`src/rtl/bscan_seq_pkg.sv`:
```
`default_nettype none
// ============================================================================
// Module   : bscan_seq_pkg
// Brief    : Shared state encoding and default sizing for the boundary-scan
//            chain sequencer.
// Revision : 1.0 - initial release
// ============================================================================
package bscan_seq_pkg;

    localparam int BSCAN_CHAIN_LEN_DEFAULT = 43;
    localparam int BSCAN_CLK_DIV_DEFAULT   = 2;

    typedef enum logic [2:0] {
        ST_IDLE    = 3'd0,
        ST_CAPTURE = 3'd1,
        ST_SHIFT   = 3'd2,
        ST_UPDATE  = 3'd3,
        ST_RESP    = 3'd4
    } bscan_state_t;

    // States in which the chain control nets are being driven.
    function automatic logic is_active(input bscan_state_t st);
        return (st == ST_CAPTURE) || (st == ST_SHIFT) || (st == ST_UPDATE);
    endfunction

endpackage
`default_nettype wire

```
`src/rtl/bscan_clkgen.sv`:
```
`default_nettype none
// ============================================================================
// Module   : bscan_clkgen
// Brief    : Scan-clock divider. Counts 2*CLK_DIV cycles per pulse while
//            enabled and parks at the start of the low phase otherwise.
// Revision : 1.0 - initial release
// ============================================================================
module bscan_clkgen
    import bscan_seq_pkg::*;
#(
    parameter int CLK_DIV = BSCAN_CLK_DIV_DEFAULT
) (
    input  logic clk,
    input  logic reset_l,
    input  logic en,
    output logic fall_stb,
    output logic rise_stb,
    output logic pulse_done
);

    localparam int CNT_W = (2 * CLK_DIV > 2) ? $clog2(2 * CLK_DIV) : 1;
    localparam logic [CNT_W-1:0] c_rise_cnt = CNT_W'(CLK_DIV - 1);
    localparam logic [CNT_W-1:0] c_last_cnt = CNT_W'(2 * CLK_DIV - 1);

    logic [CNT_W-1:0] r_cnt;

    always_ff @(posedge clk or negedge reset_l) begin
        if (!reset_l) begin
            r_cnt <= '0;
        end else if (!en || (r_cnt == c_last_cnt)) begin
            r_cnt <= '0;
        end else begin
            r_cnt <= r_cnt + CNT_W'(1);
        end
    end

    // Strobes mark the clk edge on which the scan clock changes level.
    assign rise_stb   = en && (r_cnt == c_rise_cnt);
    assign fall_stb   = en && (r_cnt == c_last_cnt);
    assign pulse_done = fall_stb;

endmodule
`default_nettype wire

```
`src/rtl/bscan_seq.sv`:
```
`default_nettype none
// ============================================================================
// Module   : bscan_seq
// Brief    : Boundary-scan chain sequencer: optional capture, full-length
//            shift, optional update, returns the bits shifted out.
// Config   : define BSCAN_SEQ_ABORT_EN to add the abort input.
// Revision : 1.0 - initial release
// ============================================================================
module bscan_seq
    import bscan_seq_pkg::*;
#(
    parameter int CHAIN_LEN = BSCAN_CHAIN_LEN_DEFAULT,
    parameter int CLK_DIV   = BSCAN_CLK_DIV_DEFAULT
) (
`ifdef BSCAN_SEQ_ABORT_EN
    input  logic                 abort,
`endif
    input  logic                 clk,
    input  logic                 reset_l,
    input  logic                 req_valid,
    output logic                 req_ready,
    input  logic                 req_capture,
    input  logic                 req_update,
    input  logic [CHAIN_LEN-1:0] req_data,
    input  logic                 mode_en,
    output logic                 rsp_valid,
    input  logic                 rsp_ready,
    output logic [CHAIN_LEN-1:0] rsp_data,
    output logic                 bscan_si,
    input  logic                 bscan_so,
    output logic                 bscan_shift,
    output logic                 bscan_clock,
    output logic                 bscan_mode,
    output logic                 bscan_update
);

    localparam int PCNT_W = $clog2(CHAIN_LEN + 1);
    localparam logic [PCNT_W-1:0] c_last_pulse = PCNT_W'(CHAIN_LEN - 1);

    bscan_state_t         r_state;
    logic                 r_ready;
    logic                 r_valid;
    logic [CHAIN_LEN-1:0] r_rsp;
    logic [CHAIN_LEN-1:0] r_sreg;
    logic [PCNT_W-1:0]    r_pcnt;
    logic                 r_upd_req;
    logic                 r_si;
    logic                 r_shift;
    logic                 r_bclk;
    logic                 r_mode;
    logic                 r_update;

    logic                 w_abort;
    logic                 w_active;
    logic                 w_gen_en;
    logic                 w_fall_stb;
    logic                 w_rise_stb;
    logic                 w_pulse_done;
    logic [CHAIN_LEN-1:0] w_sreg_next;
    logic [CHAIN_LEN-1:0] w_rsp_next;

`ifdef BSCAN_SEQ_ABORT_EN
    assign w_abort = abort;
`else
    assign w_abort = 1'b0;
`endif

    assign w_active    = is_active(r_state);
    assign w_gen_en    = w_active && !w_abort;
    assign w_sreg_next = r_sreg >> 1;

    // Far-end bit enters at the top so pulse i lands in bit i after the last shift.
    generate
        if (CHAIN_LEN > 1) begin : g_rsp_multi
            assign w_rsp_next = {bscan_so, r_rsp[CHAIN_LEN-1:1]};
        end else begin : g_rsp_single
            assign w_rsp_next = bscan_so;
        end
    endgenerate

    bscan_clkgen #(
        .CLK_DIV    (CLK_DIV)
    ) u_clkgen (
        .clk        (clk),
        .reset_l    (reset_l),
        .en         (w_gen_en),
        .fall_stb   (w_fall_stb),
        .rise_stb   (w_rise_stb),
        .pulse_done (w_pulse_done)
    );

    always_ff @(posedge clk or negedge reset_l) begin
        if (!reset_l) begin
            r_state   <= ST_IDLE;
            r_ready   <= 1'b1;
            r_valid   <= 1'b0;
            r_rsp     <= '0;
            r_sreg    <= '0;
            r_pcnt    <= '0;
            r_upd_req <= 1'b0;
            r_si      <= 1'b0;
            r_shift   <= 1'b0;
            r_bclk    <= 1'b0;
            r_mode    <= 1'b0;
            r_update  <= 1'b0;
        end else if (w_abort && w_active) begin
            r_state  <= ST_IDLE;
            r_ready  <= 1'b1;
            r_si     <= 1'b0;
            r_shift  <= 1'b0;
            r_bclk   <= 1'b0;
            r_update <= 1'b0;
        end else begin
            case (r_state)
                ST_IDLE: begin
                    r_mode <= mode_en;
                    if (req_valid) begin
                        r_ready   <= 1'b0;
                        r_upd_req <= req_update;
                        r_sreg    <= req_data;
                        r_pcnt    <= '0;
                        if (req_capture) begin
                            r_state <= ST_CAPTURE;
                        end else begin
                            r_state <= ST_SHIFT;
                            r_shift <= 1'b1;
                            r_si    <= req_data[0];
                        end
                    end
                end

                ST_CAPTURE: begin
                    if (w_rise_stb) begin
                        r_bclk <= 1'b1;
                    end
                    if (w_pulse_done) begin
                        r_bclk  <= 1'b0;
                        r_state <= ST_SHIFT;
                        r_shift <= 1'b1;
                        r_si    <= r_sreg[0];
                    end
                end

                ST_SHIFT: begin
                    if (w_rise_stb) begin
                        r_bclk <= 1'b1;
                        r_rsp  <= w_rsp_next;
                    end
                    if (w_fall_stb) begin
                        r_bclk <= 1'b0;
                    end
                    if (w_pulse_done) begin
                        if (r_pcnt == c_last_pulse) begin
                            r_shift <= 1'b0;
                            r_si    <= 1'b0;
                            if (r_upd_req) begin
                                r_state  <= ST_UPDATE;
                                r_update <= 1'b1;
                            end else begin
                                r_state <= ST_RESP;
                                r_valid <= 1'b1;
                            end
                        end else begin
                            r_pcnt <= r_pcnt + PCNT_W'(1);
                            r_sreg <= w_sreg_next;
                            r_si   <= w_sreg_next[0];
                        end
                    end
                end

                ST_UPDATE: begin
                    // Update net reuses the divider: high in the low phase, low in the high phase.
                    if (w_rise_stb) begin
                        r_update <= 1'b0;
                    end
                    if (w_pulse_done) begin
                        r_state <= ST_RESP;
                        r_valid <= 1'b1;
                    end
                end

                ST_RESP: begin
                    if (rsp_ready) begin
                        r_valid <= 1'b0;
                        r_ready <= 1'b1;
                        r_state <= ST_IDLE;
                    end
                end

                default: begin
                    r_state <= ST_IDLE;
                    r_ready <= 1'b1;
                end
            endcase
        end
    end

    assign req_ready    = r_ready;
    assign rsp_valid    = r_valid;
    assign rsp_data     = r_rsp;
    assign bscan_si     = r_si;
    assign bscan_shift  = r_shift;
    assign bscan_clock  = r_bclk;
    assign bscan_mode   = r_mode;
    assign bscan_update = r_update;

endmodule
`default_nettype wire
```
`config.mk`:
```
export PLATFORM = asap7
export DESIGN_NAME = bscan_seq
export DESIGN_NICKNAME = d
export VERILOG_FILES = /design/src/rtl/bscan_seq_pkg.sv /design/src/rtl/bscan_clkgen.sv /design/src/rtl/bscan_seq.sv
export SDC_FILE = /design/constraint.sdc
export NUM_CORES = 1
export LEC_CHECK = 0
export BUFFER_PORTS_ARGS = -buffer_cell BUFx2_ASAP7_75t_R
export CAP_MARGIN = 20
export CORE_MARGIN = 1
export CORE_UTILIZATION = 33
export CORNER = TC
export CTS_BUF_LIST = BUFx4_ASAP7_75t_R BUFx8_ASAP7_75t_R
export DETAILED_ROUTE_END_ITERATION = 12
export GPL_TIMING_DRIVEN = 0
export PLACE_DENSITY = 0.5
export SKIP_LAST_GASP = 1
export SYNTH_ARGS = -nofsm -noshare
export SYNTH_HDL_FRONTEND = slang
export SYNTH_HIERARCHICAL = 1
export SYNTH_MINIMUM_KEEP_SIZE = 0
export SYNTH_SLANG_ARGS = --single-unit
```
`constraint.sdc`:
```
# times in ps, capacitances in fF
create_clock -name clk -period 425 [get_ports clk]
set_input_delay 85 -clock clk [delete_from_list [all_inputs] [get_ports clk]]
set_output_delay 85 -clock clk [all_outputs]
set_load 0.5 [all_outputs]
```
**Word level (Yosys, flattened, before mapping)**

Cells that the tools add are included.

- Flip-flop bits (word level): 105
- Latch bits: 0
- Bits of input ports: 51
- RAM bits: 0
- Output and inout bits: 50
- Memories: 0
- Bits in read-only memories: 0

- Muxes and demuxes: 45
- Divide/modulo/power cells: 0
- Magnitude comparators: 0
- Reductions and logical operators: 24
- Add/sub/neg operators: 2
- Multipliers: 0
- Equality and inequality tests: 18
- Shift operators: 0
- Bitwise gates (word level): 1

Operators with widths:

| operator | number |
|---|---|
| 43-bit 2-to-1 mux | 3 |
| 43-bit case mux with 2 select lines | 1 |
| 1-bit 2-to-1 mux | 22 |
| 3-bit 2-to-1 mux | 7 |
| 6-bit 2-to-1 mux | 3 |
| 6-bit AND reduction | 3 |
| 3-bit case mux with 5 select lines | 1 |
| 2-bit != test (second input constant) | 6 |
| 1-bit case mux with 3 select lines | 4 |
| 6-bit case mux with 2 select lines | 1 |
| 2-bit by 1-bit != test with 1-bit output (second input constant) | 5 |
| 5-bit AND reduction | 2 |
| 6-bit by 1-bit adder with 6-bit output (second input constant) | 1 |
| 3-bit by 2-bit == test with 1-bit output (second input constant) | 2 |
| 6-bit == test (second input constant) | 1 |
| 2-bit AND reduction | 3 |
| 2-bit nonzero test | 3 |
| 3-bit nonzero test | 2 |
| 2-bit 2-to-1 mux | 2 |
| 4-bit AND reduction | 1 |
| 3-bit by 1-bit == test with 1-bit output (second input constant) | 1 |
| 3-bit == test (second input constant) | 1 |
| 3-bit zero test | 1 |
| 1-bit logical OR | 3 |
| other kinds (10) | 11 |

**Logic depth before layout (Yosys ltp)**

Gate-level depths: netlist of run 1.

- Depth in word-level cells: 6
- Depth in mapped cells: 11

**Cells and area by module**

Netlist of run 1, hierarchy kept.

By module, submodules not included:

| module | area an instance (um^2) | cells each | seq. area each (um^2) | times used |
|---|---|---|---|---|
| bscan_seq | 80.700 | 546 | 39.045 | 1 |
| bscan_clkgen | 1.575 | 11 | 0.758 | 1 |

**Worst setup path before layout of run 1**

No wires, ideal clock.

- Path type: register to register
- Start point: register r_state[1]
- End point: register r_pcnt[4]
- Clock period less this slack: 383.7 ps
- Arrival: 364.8 ps
- Cell stages (with the launch flop): 12
- Path slack: 41.3 ps
- Library setup time: 19.0 ps
- Data required time: 406.0 ps
- Cell sequence: DFFASRHQNx1 BUFx3 NAND2x1 AND2x2 AND3x2 BUFx2 BUFx2 INVx1 OR4x1 INVx1 AND4x1 AO211x2

- Cells in the longest elaborated chain, start to end: 6

Ends and longest elaborated chain:

| element | line | source |
|---|---|---|
| start: declaration | bscan_seq.sv:40 | `bscan_state_t r_state;` |
| start signal: assignment | bscan_seq.sv:94 | `r_state <= ST_IDLE;` |
| start signal: assignment | bscan_seq.sv:107 | `r_state <= ST_IDLE;` |
| start signal: assignment | bscan_seq.sv:123 | `r_state <= ST_CAPTURE;` |
| 3-bit by 1-bit == test with 1-bit output / 3-bit by 2-bit == test with 1-bit output (equally long branches) | bscan_seq_pkg.sv:23 | `return (st == ST_CAPTURE) \|\| (st == ST_SHIFT) \|\| (st == ST_UPDATE);` |
| 1-bit logical OR | bscan_seq_pkg.sv:23 |  |
| 1-bit logical OR * | bscan_seq_pkg.sv:23 |  |
| named net w_active | bscan_seq.sv:54 | `logic w_active;` |
| 1-bit logical AND * | bscan_clkgen.sv:39 | `assign fall_stb = en && (r_cnt == c_last_cnt);` |
| named net w_fall_stb | bscan_seq.sv:56 | `logic w_fall_stb;` |
| 2-bit by 1-bit != test with 1-bit output (no source line) * | - |  |
| 4-bit AND reduction (no source line) * | - |  |
| end signal: assignment | bscan_seq.sv:164 | `r_pcnt <= r_pcnt + PCNT_W'(1);` |
| end: declaration | bscan_seq.sv:45 | `logic [PCNT_W-1:0] r_pcnt;` |

Mark *: on every way through the listed nets, which the timed path passes. The rest lies on a longest branch.
A chain may end at the register's enable or synchronous reset.

**Worst setup path in the final report of run 1**

Ends and elaborated chain as after synthesis.

==> results of run 1 <==
## state kept, by name, summed over array words and instances (netlist names)
register and cells:
u_clkgen/r_cnt 2, req_ready 1, bscan_update 1, bscan_shift 1
rsp_data 43, r_sreg 43, bscan_si 1, r_state 3
bscan_clock 1, r_pcnt 6, bscan_mode 1, r_upd_req 1
rsp_valid 1
## layer usage
metal,vias to the layer above,track usage (%),wire length (um)
M1,2165,-,-
M3,258,12.8,837
M6,0,0,0
M2,3339,16.5,739
M7,-,0,0
M5,0,2.02,59
M4,62,1.93,114
## cell usage after synthesis, types with 2 or more instances
cell / count / share of area [%]
AND3x2: 2 / 0.25
AOI22x1: 42 / 7.4
OAI22x1: 3 / 0.53
AO221x1: 2 / 0.35
AO21x1: 49 / 5.2
OR3x1: 6 / 0.64
AND4x1: 7 / 0.87
NAND2x1: 46 / 4.9
OR4x1: 2 / 0.25
AO211x2: 3 / 0.85
BUFx12f: 4 / 1.3
TIEHIx1: 2 / 0.11
DFFASRHQNx1: 105 / 48
OA21x2: 52 / 6.5
OAI21x1: 3 / 0.43
AOI211x1: 2 / 0.43
AND3x1: 10 / 1.1
OR2x2: 2 / 0.21
BUFx6f: 8 / 1.4
OA211x2: 6 / 0.85
AND2x2: 47 / 5.0
NOR2x1: 45 / 4.8
INVx1: 69 / 3.7
BUFx2: 27 / 2.4
BUFx3: 2 / 0.21
## area by class of cell
class / instances / area, um^2 / area share, %
inverters: 69 / 3.03 / 3.01
flip-flops and latches: 105 / 39.8 / 39.6
well taps: 116 / 3.38 / 3.36
plain buffers: 41 / 4.36 / 4.33
clock inverters: 7 / 1.18 / 1.17
multi-input cells: 340 / 35.0 / 34.8
tie cells: 105 / 4.59 / 4.56
clock buffers: 9 / 0.919 / 0.913
repair buffers: 104 / 8.35 / 8.30
## critical path, cell delays in order (launching register included)
cell and delay [ps]:
DFFASRHQNx1 71, BUFx3 34, NAND2x1 24, AND2x2 32, AND3x2 31, BUFx2 20
BUFx2 33, INVx2 21, OR4x1 47, INVx1 16, AND4x1 33, AO211x2 25
## cells by family (layout without fill, tap and decap cells)
logic type	Yosys count	in the layout
compound gates	167	167
buf+inv	110	230
xor+xnor	1	1
flops	105	105
simple gates	172	172
other cells	2	105
## final timing paths
kind	startpoint	slack, ps	cells past startpoint	end
max	r_state[1]$_DFFE_PN0P_	19	11	r_pcnt[4]$_DFFE_PN0P_
max in group asynchronous	reset_l	304	2	req_ready$_DFFE_PN1P_
max reg2reg	r_state[1]$_DFFE_PN0P_	19	11	r_pcnt[4]$_DFFE_PN0P_
min	reset_l	17	1	r_sreg[17]$_DFFE_PN0P_
min reg2reg	bscan_shift$_DFFE_PN0P_	57	1	bscan_shift$_DFFE_PN0P_
min in group clk	mode_en	32	2	bscan_mode$_DFFE_PN0P_
## repair_timing
item                                    4_1_cts  5_1_grt
endpoints found under the setup margin        0        2
setup buffers                                 0        2
hold buffers                                  0        0
resized for setup                             0        1
## stage by stage
| stage | worst slack, ps | std cells |
|---|---|---|
| 3_5_place_dp | 14.8 | 878 |
| 5_1_grt | 8.23 | 896 |
| 6_report | 19.0 | 896 |
| 2_1_floorplan | 41.3 | 660 |
| 4_1_cts | 7.72 | 894 |
| 3_3_place_gp | 16.3 | 876 |
## power by group
part           switching (mW)  internal (mW)
registers              0.0798          0.477
clock network           0.113         0.0501
logic                   0.435          0.421
==> results.yml, run 1 <==
synthesis:
  yosysUniqueCellTypes: 36
  synthXorXnorAreaFrac_pct: 0.213
  synthFlopType: "DFFASRHQNx1"
  synth_comb_area_leader: "compound AO/OA/AOI/OAI gates"
  async_flop_share_pct: 100
  yosys_register_bits: 105
  synth_area_um2: 82.3
  synth_seq_area_share_pct: 48.4
  synth_compound_area_share_pct: 23.5
  syn_inst: 557
  synth_fa_ha_area_share_pct: 0
  avgSynthCellArea_um2: 0.148
  yosys_warnings: 33
  synth_simple_gate_area_share_pct: 18.9
cts:
  clk_pin_slew_ps: 34
  cts_tree: "done"
  clkSinkCount: 105
  ctsHtreeMaxLevel: 3
  clock_latency_ps: 69
  clockRootBuffer: "BUFx4"
  cts_buffers: 9
  cts.path.max_buffers: 2
timing:
  timing.final.crit_share_pct: 95.5
  min_period_ps: 406
  setup_viol: 0
  fmax_ghz: 2.46
  rsz0062_at_grt: "no"
  tightest_slew_ps: 89.6
  hold_viol_final: 0
  clock_skew_ps: 5.73
  slew_headroom_pct: 72.0
  whs_ps: 16.6
  finalSetupTns_ps: 0
  slew_viol_final: 0
placed_design:
  gp_congestion: 0.536
  placed_cell_area_um2: 98.3
  hpwl_um: 1250
  port_buffers: 100
route:
  dr.pass1.iters: 4
  drc: 0
  finalWirelength_um: 1750
  drt-initial-drc-count: 120
  drt-vias-per-instance: 6.50
  wl_per_cell_um: 1.95
  drtAntennaViolNets: 0
  routed-via-count: 5824
die:
  coreArea_um2: 246
  die_h_um: 17.8
  num_rows: 58
  die_x_um: 17.8
  initial_core_util_pct: 33.4
  num_io_pins: 101
  dieArea_um2: 316
finish:
  fillCellCount: 1239
  final_cell_mix: "BUFx2 (126), DFFASRHQNx1 (105), TIEHIx1 (105)"
  fin_util_pct: 40.9
  layout.nets: 826
  area_growth_syn_to_layout_pct: 22.3
  n_antenna_cell: 0
  final_common_cell: "BUFx2"
  layout-drive-gt1-share_pct: 35.9
  fin_area_um2: 101
outcome:
  status: "finished clean"
global_routing:
  grtUsageTotal_pct: 6.72
  overflow: 0
  grt_pass1_wl_um: 2800
  grt_max_degree: 43
  grt_pass1_vias: 5487
worst_setup_path:
  crit_path_start_kind: "flop"
  cp.required_ps: 478
  cp-end-kind: "flop"
  cp_max_fo: 10
  crit_arrival_ps: 459
  path_class: "flop to flop"
power_and_ir_drop:
  p_leak_nw: 71.2
  total_power_mw: 1.58
  powerDensity_mw_per_mm2: 15700
  vdd_drop_max_mv: 3.77
job:
  maxCapViolCount: 0
worst_hold_path:
  hold_class: "primary input to async pin"
Note: power is estimated with default switching activity, not from simulation.
==> inputs of run 2 (changes only) <==
--- a/config.mk
+++ b/config.mk
@@ -17,6 +17,4 @@
 export SKIP_LAST_GASP = 1
 export SYNTH_ARGS = -nofsm -noshare
 export SYNTH_HDL_FRONTEND = slang
-export SYNTH_HIERARCHICAL = 1
-export SYNTH_MINIMUM_KEEP_SIZE = 0
 export SYNTH_SLANG_ARGS = --single-unit
==> run 2 against run 1 <==
  * First-iteration DRC count up 64%
  * Cell count up 4.8%
  * Cell area up 0.93%
  * Register-to-register slack better by 65 ps
  * Clock skew up 0.15 ps
  * Sequential power down 69%
  * Core utilization about the same
  * Largest power group is now sequential cells
  * Via count up 4.2%
  * Sequential share of layout area down 0.36 points
  * Count of clock-buffer cells in the layout unchanged
  * Highest routed layer unchanged
  * Synthesized cell count up 7.9%
==> results.yml, run 2 <==
finish:
  final_common_cell: "BUFx2"
  area_growth_syn_to_layout_pct: 21.6
  n_antenna_cell: 0
  layout.nets: 869
  layout-drive-gt1-share_pct: 37.3
  final_cell_mix: "BUFx2 (132), DFFASRHQNx1 (105), TIEHIx1 (105)"
cts:
  clk_pin_slew_ps: 33
  clkSinkCount: 105
  cts.path.max_buffers: 2
  cts_setup_buffers: 0
  ctsHtreeMaxLevel: 3
  cts_buffers: 9
  clockRootBuffer: "BUFx4"
  ctsHoldBuffers: 0
  cts_tree: "done"
  cts_resized: 0
  clock_latency_ps: 70
synthesis:
  synth_comb_area_leader: "compound AO/OA/AOI/OAI gates"
  avgSynthCellArea_um2: 0.139
  yosys_register_bits: 105
  synth_seq_area_share_pct: 47.7
  async_flop_share_pct: 100
  synth_fa_ha_area_share_pct: 0
  synth_simple_gate_area_share_pct: 19.4
  synth_most_common_cell: "DFFASRHQNx1"
  synthXorXnorAreaFrac_pct: 0.384
  synth_top_cell_by_area: "DFFASRHQNx1"
  yosysTopAreaCellShare_pct: 47.7
  synthFlopType: "DFFASRHQNx1"
  syn_inst: 601
  synth_compound_area_share_pct: 22.7
  yosysUniqueCellTypes: 29
  synth_area_leaders: "DFFASRHQNx1 (48%), OA21x2 (10%), NAND2x1 (9.4%), AO221x1 (7.7%), INVx1 (5.4%)"
  yosys_warnings: 1
  synthTopCellsByCount: "DFFASRHQNx1 (105), INVx1 (103), NAND2x1 (90), OA21x2 (84)"
  synth_area_um2: 83.5
route:
  drtAntennaViolNets: 0
  dr.pass1.iters: 6
  drt-initial-drc-count: 197
  drt-vias-per-instance: 6.46
  drc: 0
  finalWirelength_um: 1810
  wl_per_cell_um: 1.93
  routed-via-count: 6069
timing:
  setup_viol: 0
  hold_viol_final: 0
  slew_headroom_pct: 61.8
  timing.final.crit_share_pct: 80.2
  fmax_ghz: 2.94
  rsz0062_at_grt: "no"
  min_period_ps: 341
  finalSetupTns_ps: 0
  slew_viol_final: 0
  tightest_slew_ps: 122
  clock_skew_ps: 5.88
worst_setup_path:
  crit_arrival_ps: 395
  critPathLaunch: "r_state[2]$_DFFE_PN0P_"
  r2r_end: "r_sreg[35]$_DFFE_PN0P_"
  crit_path_start_kind: "flop"
  r2r_start: "r_state[2]$_DFFE_PN0P_"
  cp.required_ps: 479
  path_class: "flop to flop"
  worstRegToRegCells: 7
  cp_max_fo: 10
  cp-end-kind: "flop"
  reg2reg_slack_ps: 84
global_routing:
  grt_pass1_vias: 5760
  grt_max_degree: 44
  overflow: 0
  grt_pass1_wl_um: 2920
  grtUsageTotal_pct: 6.91
placed_design:
  port_buffers: 100
  hpwl_um: 1320
  gp_congestion: 0.520
job:
  maxCapViolCount: 0
power_and_ir_drop:
  vdd_drop_max_mv: 1.52
  powerDensity_mw_per_mm2: 3610
  p_leak_nw: 85.8
  total_power_mw: 0.366
die:
  coreArea_um2: 249
  dieArea_um2: 321
  die_h_um: 17.9
  num_rows: 58
  initial_core_util_pct: 33.6
  die_x_um: 17.9
  num_io_pins: 101
outcome:
  status: "finished clean"
worst_hold_path:
  hold_class: "primary input to async pin"
[run 2: changes by cell type in the layout (fill, tap and decap cells not counted), moves of 37 or more]
cell,before,now
AOI22x1,42,1
AND2x2,47,10
OR2x2,2,44
AO221x1,2,44
NAND2x1,46,90
[run 2: stage by stage]
step | instances | util [%] | setup WS [ps] | hold WS [ps] | instance area [um^2]
2_1_floorplan | 705 | - | 130 | 55.7 | 88.1
3_3_place_gp | 921 | 39.7 | 53.4 | 58.0 | 98.8
3_5_place_dp | 923 | 40.0 | 92.8 | 58.1 | 99.5
4_1_cts | 939 | 40.9 | 86.1 | 19.6 | 102
5_1_grt | 939 | 40.9 | 74.0 | 16.6 | 102
6_report | 939 | 40.9 | 84.4 | 20.3 | 102
[run 2: final cells by class]
cell class	instances	area, um^2
Sequential cell	105	39.8
Clock inverter	7	1.12
Tap cell	116	3.38
Fill cell	1296	147
Inverter	106	4.69
Buffer	42	3.54
Clock buffer	9	0.919
Multi-Input combinational cell	347	35.4
Tie cell	105	4.59
Timing Repair Buffer	102	8.06
[run 2: power by group]
| group | switching (mW) | internal (mW) | leakage, nW |
|---|---|---|---|
| clock | 0.111 | 0.0497 | 2.02 |
| combinational | 0.0180 | 0.0127 | 68.0 |
| sequential | 0.00133 | 0.173 | 15.8 |
[run 2: per-layer routing]
metal,wire [um],part of all wire [%],vias to the layer above,GRT usage (%)
M1,-,-,2288,-
M2,759,42,3410,16.4
M3,855,47,316,13.5
M4,152,8.4,55,2.58
M5,42,2.3,0,1.40
M6,0,0,0,0
M7,0,0,-,0
[run 2: kinds of logic after synthesis]
family / count (synthesis)
AO/OA/AOI/OAI: 162
XOR/XNOR: 2
buffers and inverters: 148
flip-flops: 105
other: 1
AND/OR/NAND/NOR: 183
[run 2: worst max-delay path by stage]
stage	end	slack, ps	cells after the start
2_1_floorplan	r_sreg[38]$_DFFE_PN0P_	130	7
3_3_place_gp	req_ready$_DFFE_PN1P_	53	1
3_5_place_dp	r_sreg[40]$_DFFE_PN0P_	93	7
5_1_grt	r_sreg[35]$_DFFE_PN0P_	74	7
6_report	r_sreg[35]$_DFFE_PN0P_	84	7
4_1_cts	r_sreg[35]$_DFFE_PN0P_	86	7
[run 2: worst max-delay path, cell delays in order (launching register included)]
cell         delay (ps)
DFFASRHQNx1          89
INVx3                25
OR3x2                49
AO21x2               36
BUFx6f               23
AOI21x1              38
BUFx6f               35
OA21x2               23
==> inputs of run 3 (changes only) <==
--- a/config.mk
+++ b/config.mk
@@ -5,6 +5,7 @@
 export SDC_FILE = /design/constraint.sdc
 export NUM_CORES = 1
 export LEC_CHECK = 0
+export ABC_AREA = 1
 export BUFFER_PORTS_ARGS = -buffer_cell BUFx2_ASAP7_75t_R
 export CAP_MARGIN = 20
 export CORE_MARGIN = 1
==> constraint.sdc (replaced) <==
# times in ps, capacitances in fF
create_clock -name clk -period 341 [get_ports clk]
set_input_delay 68.2 -clock clk [delete_from_list [all_inputs] [get_ports clk]]
set_output_delay 68.2 -clock clk [all_outputs]
set_load 0.5 [all_outputs]
==> run 3 against run 2 <==
  * Non-clock buffer count decreased by 11
  * Sequential power increased to 3.1 times the previous value
  * Cell area decreased by 2.1%
  * Global-route usage decreased by 0.40 points
  * Maximum frequency increased by 4.8%
  * Via count decreased by 7.4%
  * Sequential share of layout area increased by 0.84 points
  * Core utilization increased by 0.41 points
  * Highest routed layer unchanged
==> results.yml, run 3 <==
outcome:
  status: "finished clean"
power_and_ir_drop:
  vdd_drop_max_mv: 6.01
  powerDensity_mw_per_mm2: 17200
  p_leak_nw: 66.7
timing:
  finalSetupTns_ps: 0
  setup_ws_ps: 16.0
  whs_ps: 2.59
  fmax_ghz: 3.08
  tightest_slew_ps: 107
  timing.final.crit_share_pct: 95.3
  slew_viol_final: 0
  setup_viol: 0
  min_period_ps: 325
  slew_headroom_pct: 66.4
  rsz0062_at_grt: "no"
  hold_viol_final: 0
  clock_skew_ps: 6.61
synthesis:
  avgSynthCellArea_um2: 0.142
  synth_seq_area_share_pct: 48.9
  yosysTopAreaCellShare_pct: 48.9
  async_flop_share_pct: 100
  synth_top_cell_by_area: "DFFASRHQNx1"
  synth_area_um2: 81.4
  yosysUniqueCellTypes: 27
  syn_inst: 575
  yosys_register_bits: 105
  yosys_warnings: 1
  synthFlopType: "DFFASRHQNx1"
  synth_area_leaders: "DFFASRHQNx1 (49%), NOR2x1 (11%), AO21x1 (10%), OAI21x1 (7.7%), NAND2x1 (7.0%)"
  synthTopCellsByCount: "DFFASRHQNx1 (105), NOR2x1 (105), AO21x1 (95), INVx1 (68), NAND2x1 (65)"
route:
  wl_m4_um: 90
  drtAntennaViolNets: 0
  finalWirelength_um: 1670
  drt-vias-per-instance: 6.16
  dr.pass1.iters: 2
  drt-initial-drc-count: 107
  drc: 0
  routed-via-count: 5619
  wl_per_cell_um: 1.83
  m2_length_um: 741
  m3WireLength_um: 780
die:
  num_io_pins: 101
  coreArea_um2: 241
  die_h_um: 17.7
  initial_core_util_pct: 33.8
  die_x_um: 17.7
  num_rows: 57
  dieArea_um2: 313
worst_hold_path:
  hold_class: "primary input to async pin"
finish:
  final_cell_mix: "BUFx2 (115), NOR2x1 (105), DFFASRHQNx1 (105), TIEHIx1 (105), AO21x1 (95)"
  area_growth_syn_to_layout_pct: 22.2
  fin_util_pct: 41.3
  layout.nets: 844
  final_common_cell: "BUFx2"
  layout-drive-gt1-share_pct: 21.2
  n_antenna_cell: 0
global_routing:
  grt_max_degree: 43
  grt_pass1_wl_um: 2700
  overflow: 0
  grt_pass1_vias: 5417
  grtUsageTotal_pct: 6.52
worst_setup_path:
  slowest_delay_ps: 64
  critPathSlowestCell: "DFFASRHQNx1"
  cp_common_cell: "BUFx12f"
  cp.required_ps: 390
  cp_max_fo: 10
  path_class: "flop to flop"
  cp-end-kind: "flop"
  crit_chain: "BUFx4f > NAND3x2 > INVx3 > AOI21x1 > NOR2x2 > BUFx12f > BUFx12f > OAI21x1"
  crit_path_start_kind: "flop"
  crit_arrival_ps: 374
job:
  maxCapViolCount: 0
cts:
  cts_setup_buffers: 0
  clock_latency_ps: 69
  cts_tree: "done"
  clockRootBuffer: "BUFx4"
  cts_buffers: 9
  cts.path.max_buffers: 2
  clkSinkCount: 105
  ctsHtreeMaxLevel: 3
  ctsHoldBuffers: 0
  clk_pin_slew_ps: 35
  cts_resized: 0
placed_design:
  hpwl_um: 1250
  dpl_worst_slack_ps: 8.23
  gp_congestion: 0.524
  port_buffers: 100
[run 3: changes by cell type in the layout (fill, tap and decap cells not counted), moves of 44 or more]
cell,delta
NOR2x1,+96
AO21x1,+82
OA21x2,-82
OAI21x1,+52
AO221x1,-44
OR2x2,-44
[run 3: cells by family (layout without fill, tap and decap cells)]
group	count (synthesis)	after routing	share of synthesized area (%)
and+or+nand+nor	203	203	23.1
DFF	105	105	48.9
buffers and inverters	103	222	7.86
AOI/OAI and AO/OA	163	163	20.1
other	1	105	0.0537
[run 3: through the flow]
step | total power [mW] | area, um^2 | std cells
final | 1.71 | 99.4 | 912
after global routing | 1.78 | 99.4 | 912
after CTS | 1.72 | 99.3 | 911
after detailed placement | 1.52 | 97.4 | 895
after global placement | 1.51 | 96.5 | 893
after floorplan | 1.37 | 85.9 | 679
[run 3: area by class of cell]
class	count	area, um^2
tie	105	4.59
clock inverter	7	0.991
sequential	105	39.8
tap	114	3.32
clock buffer	9	0.919
fill	1267	142
buffer	30	3.12
timing repair buffer	103	8.27
multi-input combinational	366	35.1
inverter	73	3.28
[run 3: where the power goes]
| part | total (mW) | internal (mW) | switching [mW] |
|---|---|---|---|
| Sequential | 0.539 | 0.450 | 0.0888 |
| Combinational | 0.963 | 0.369 | 0.593 |
| Clock | 0.204 | 0.0625 | 0.141 |
| Total | 1.71 | 0.882 | 0.824 |
[run 3: final timing paths]
path / start / end / slack [ps] / depth (start not counted)
min in group clk: mode_en / bscan_mode$_DFFE_PN0P_ / 14 / 2
max reg2reg: r_state[2]$_DFFE_PN0P_ / r_sreg[36]$_DFFE_PN0P_ / 16 / 8
max in group asynchronous: reset_l / rsp_data[19]$_DFFE_PN0P_ / 212 / 3
min reg2reg: r_sreg[16]$_DFFE_PN0P_ / r_sreg[16]$_DFFE_PN0P_ / 56 / 1
max: r_state[2]$_DFFE_PN0P_ / r_sreg[36]$_DFFE_PN0P_ / 16 / 8
min: reset_l / r_sreg[19]$_DFFE_PN0P_ / 3 / 1
[run 3: metal layers]
layer | part of all wire, % | global-route usage, % | vias to the layer above
M5 | 3.5 | 2.12 | 0
M6 | 0 | 0 | 0
M4 | 5.4 | 1.43 | 63
M3 | 47 | 12.4 | 257
M7 | 0 | 0 | -
M2 | 44 | 16.1 | 3155
M1 | - | - | 2144
[run 3: critical path, delay by kind of cell (launching register included)]
family          cells  cell delay (ps)
compound gates      2               46
buf+inv             4              112
flops               1               64
simple gates        2               68
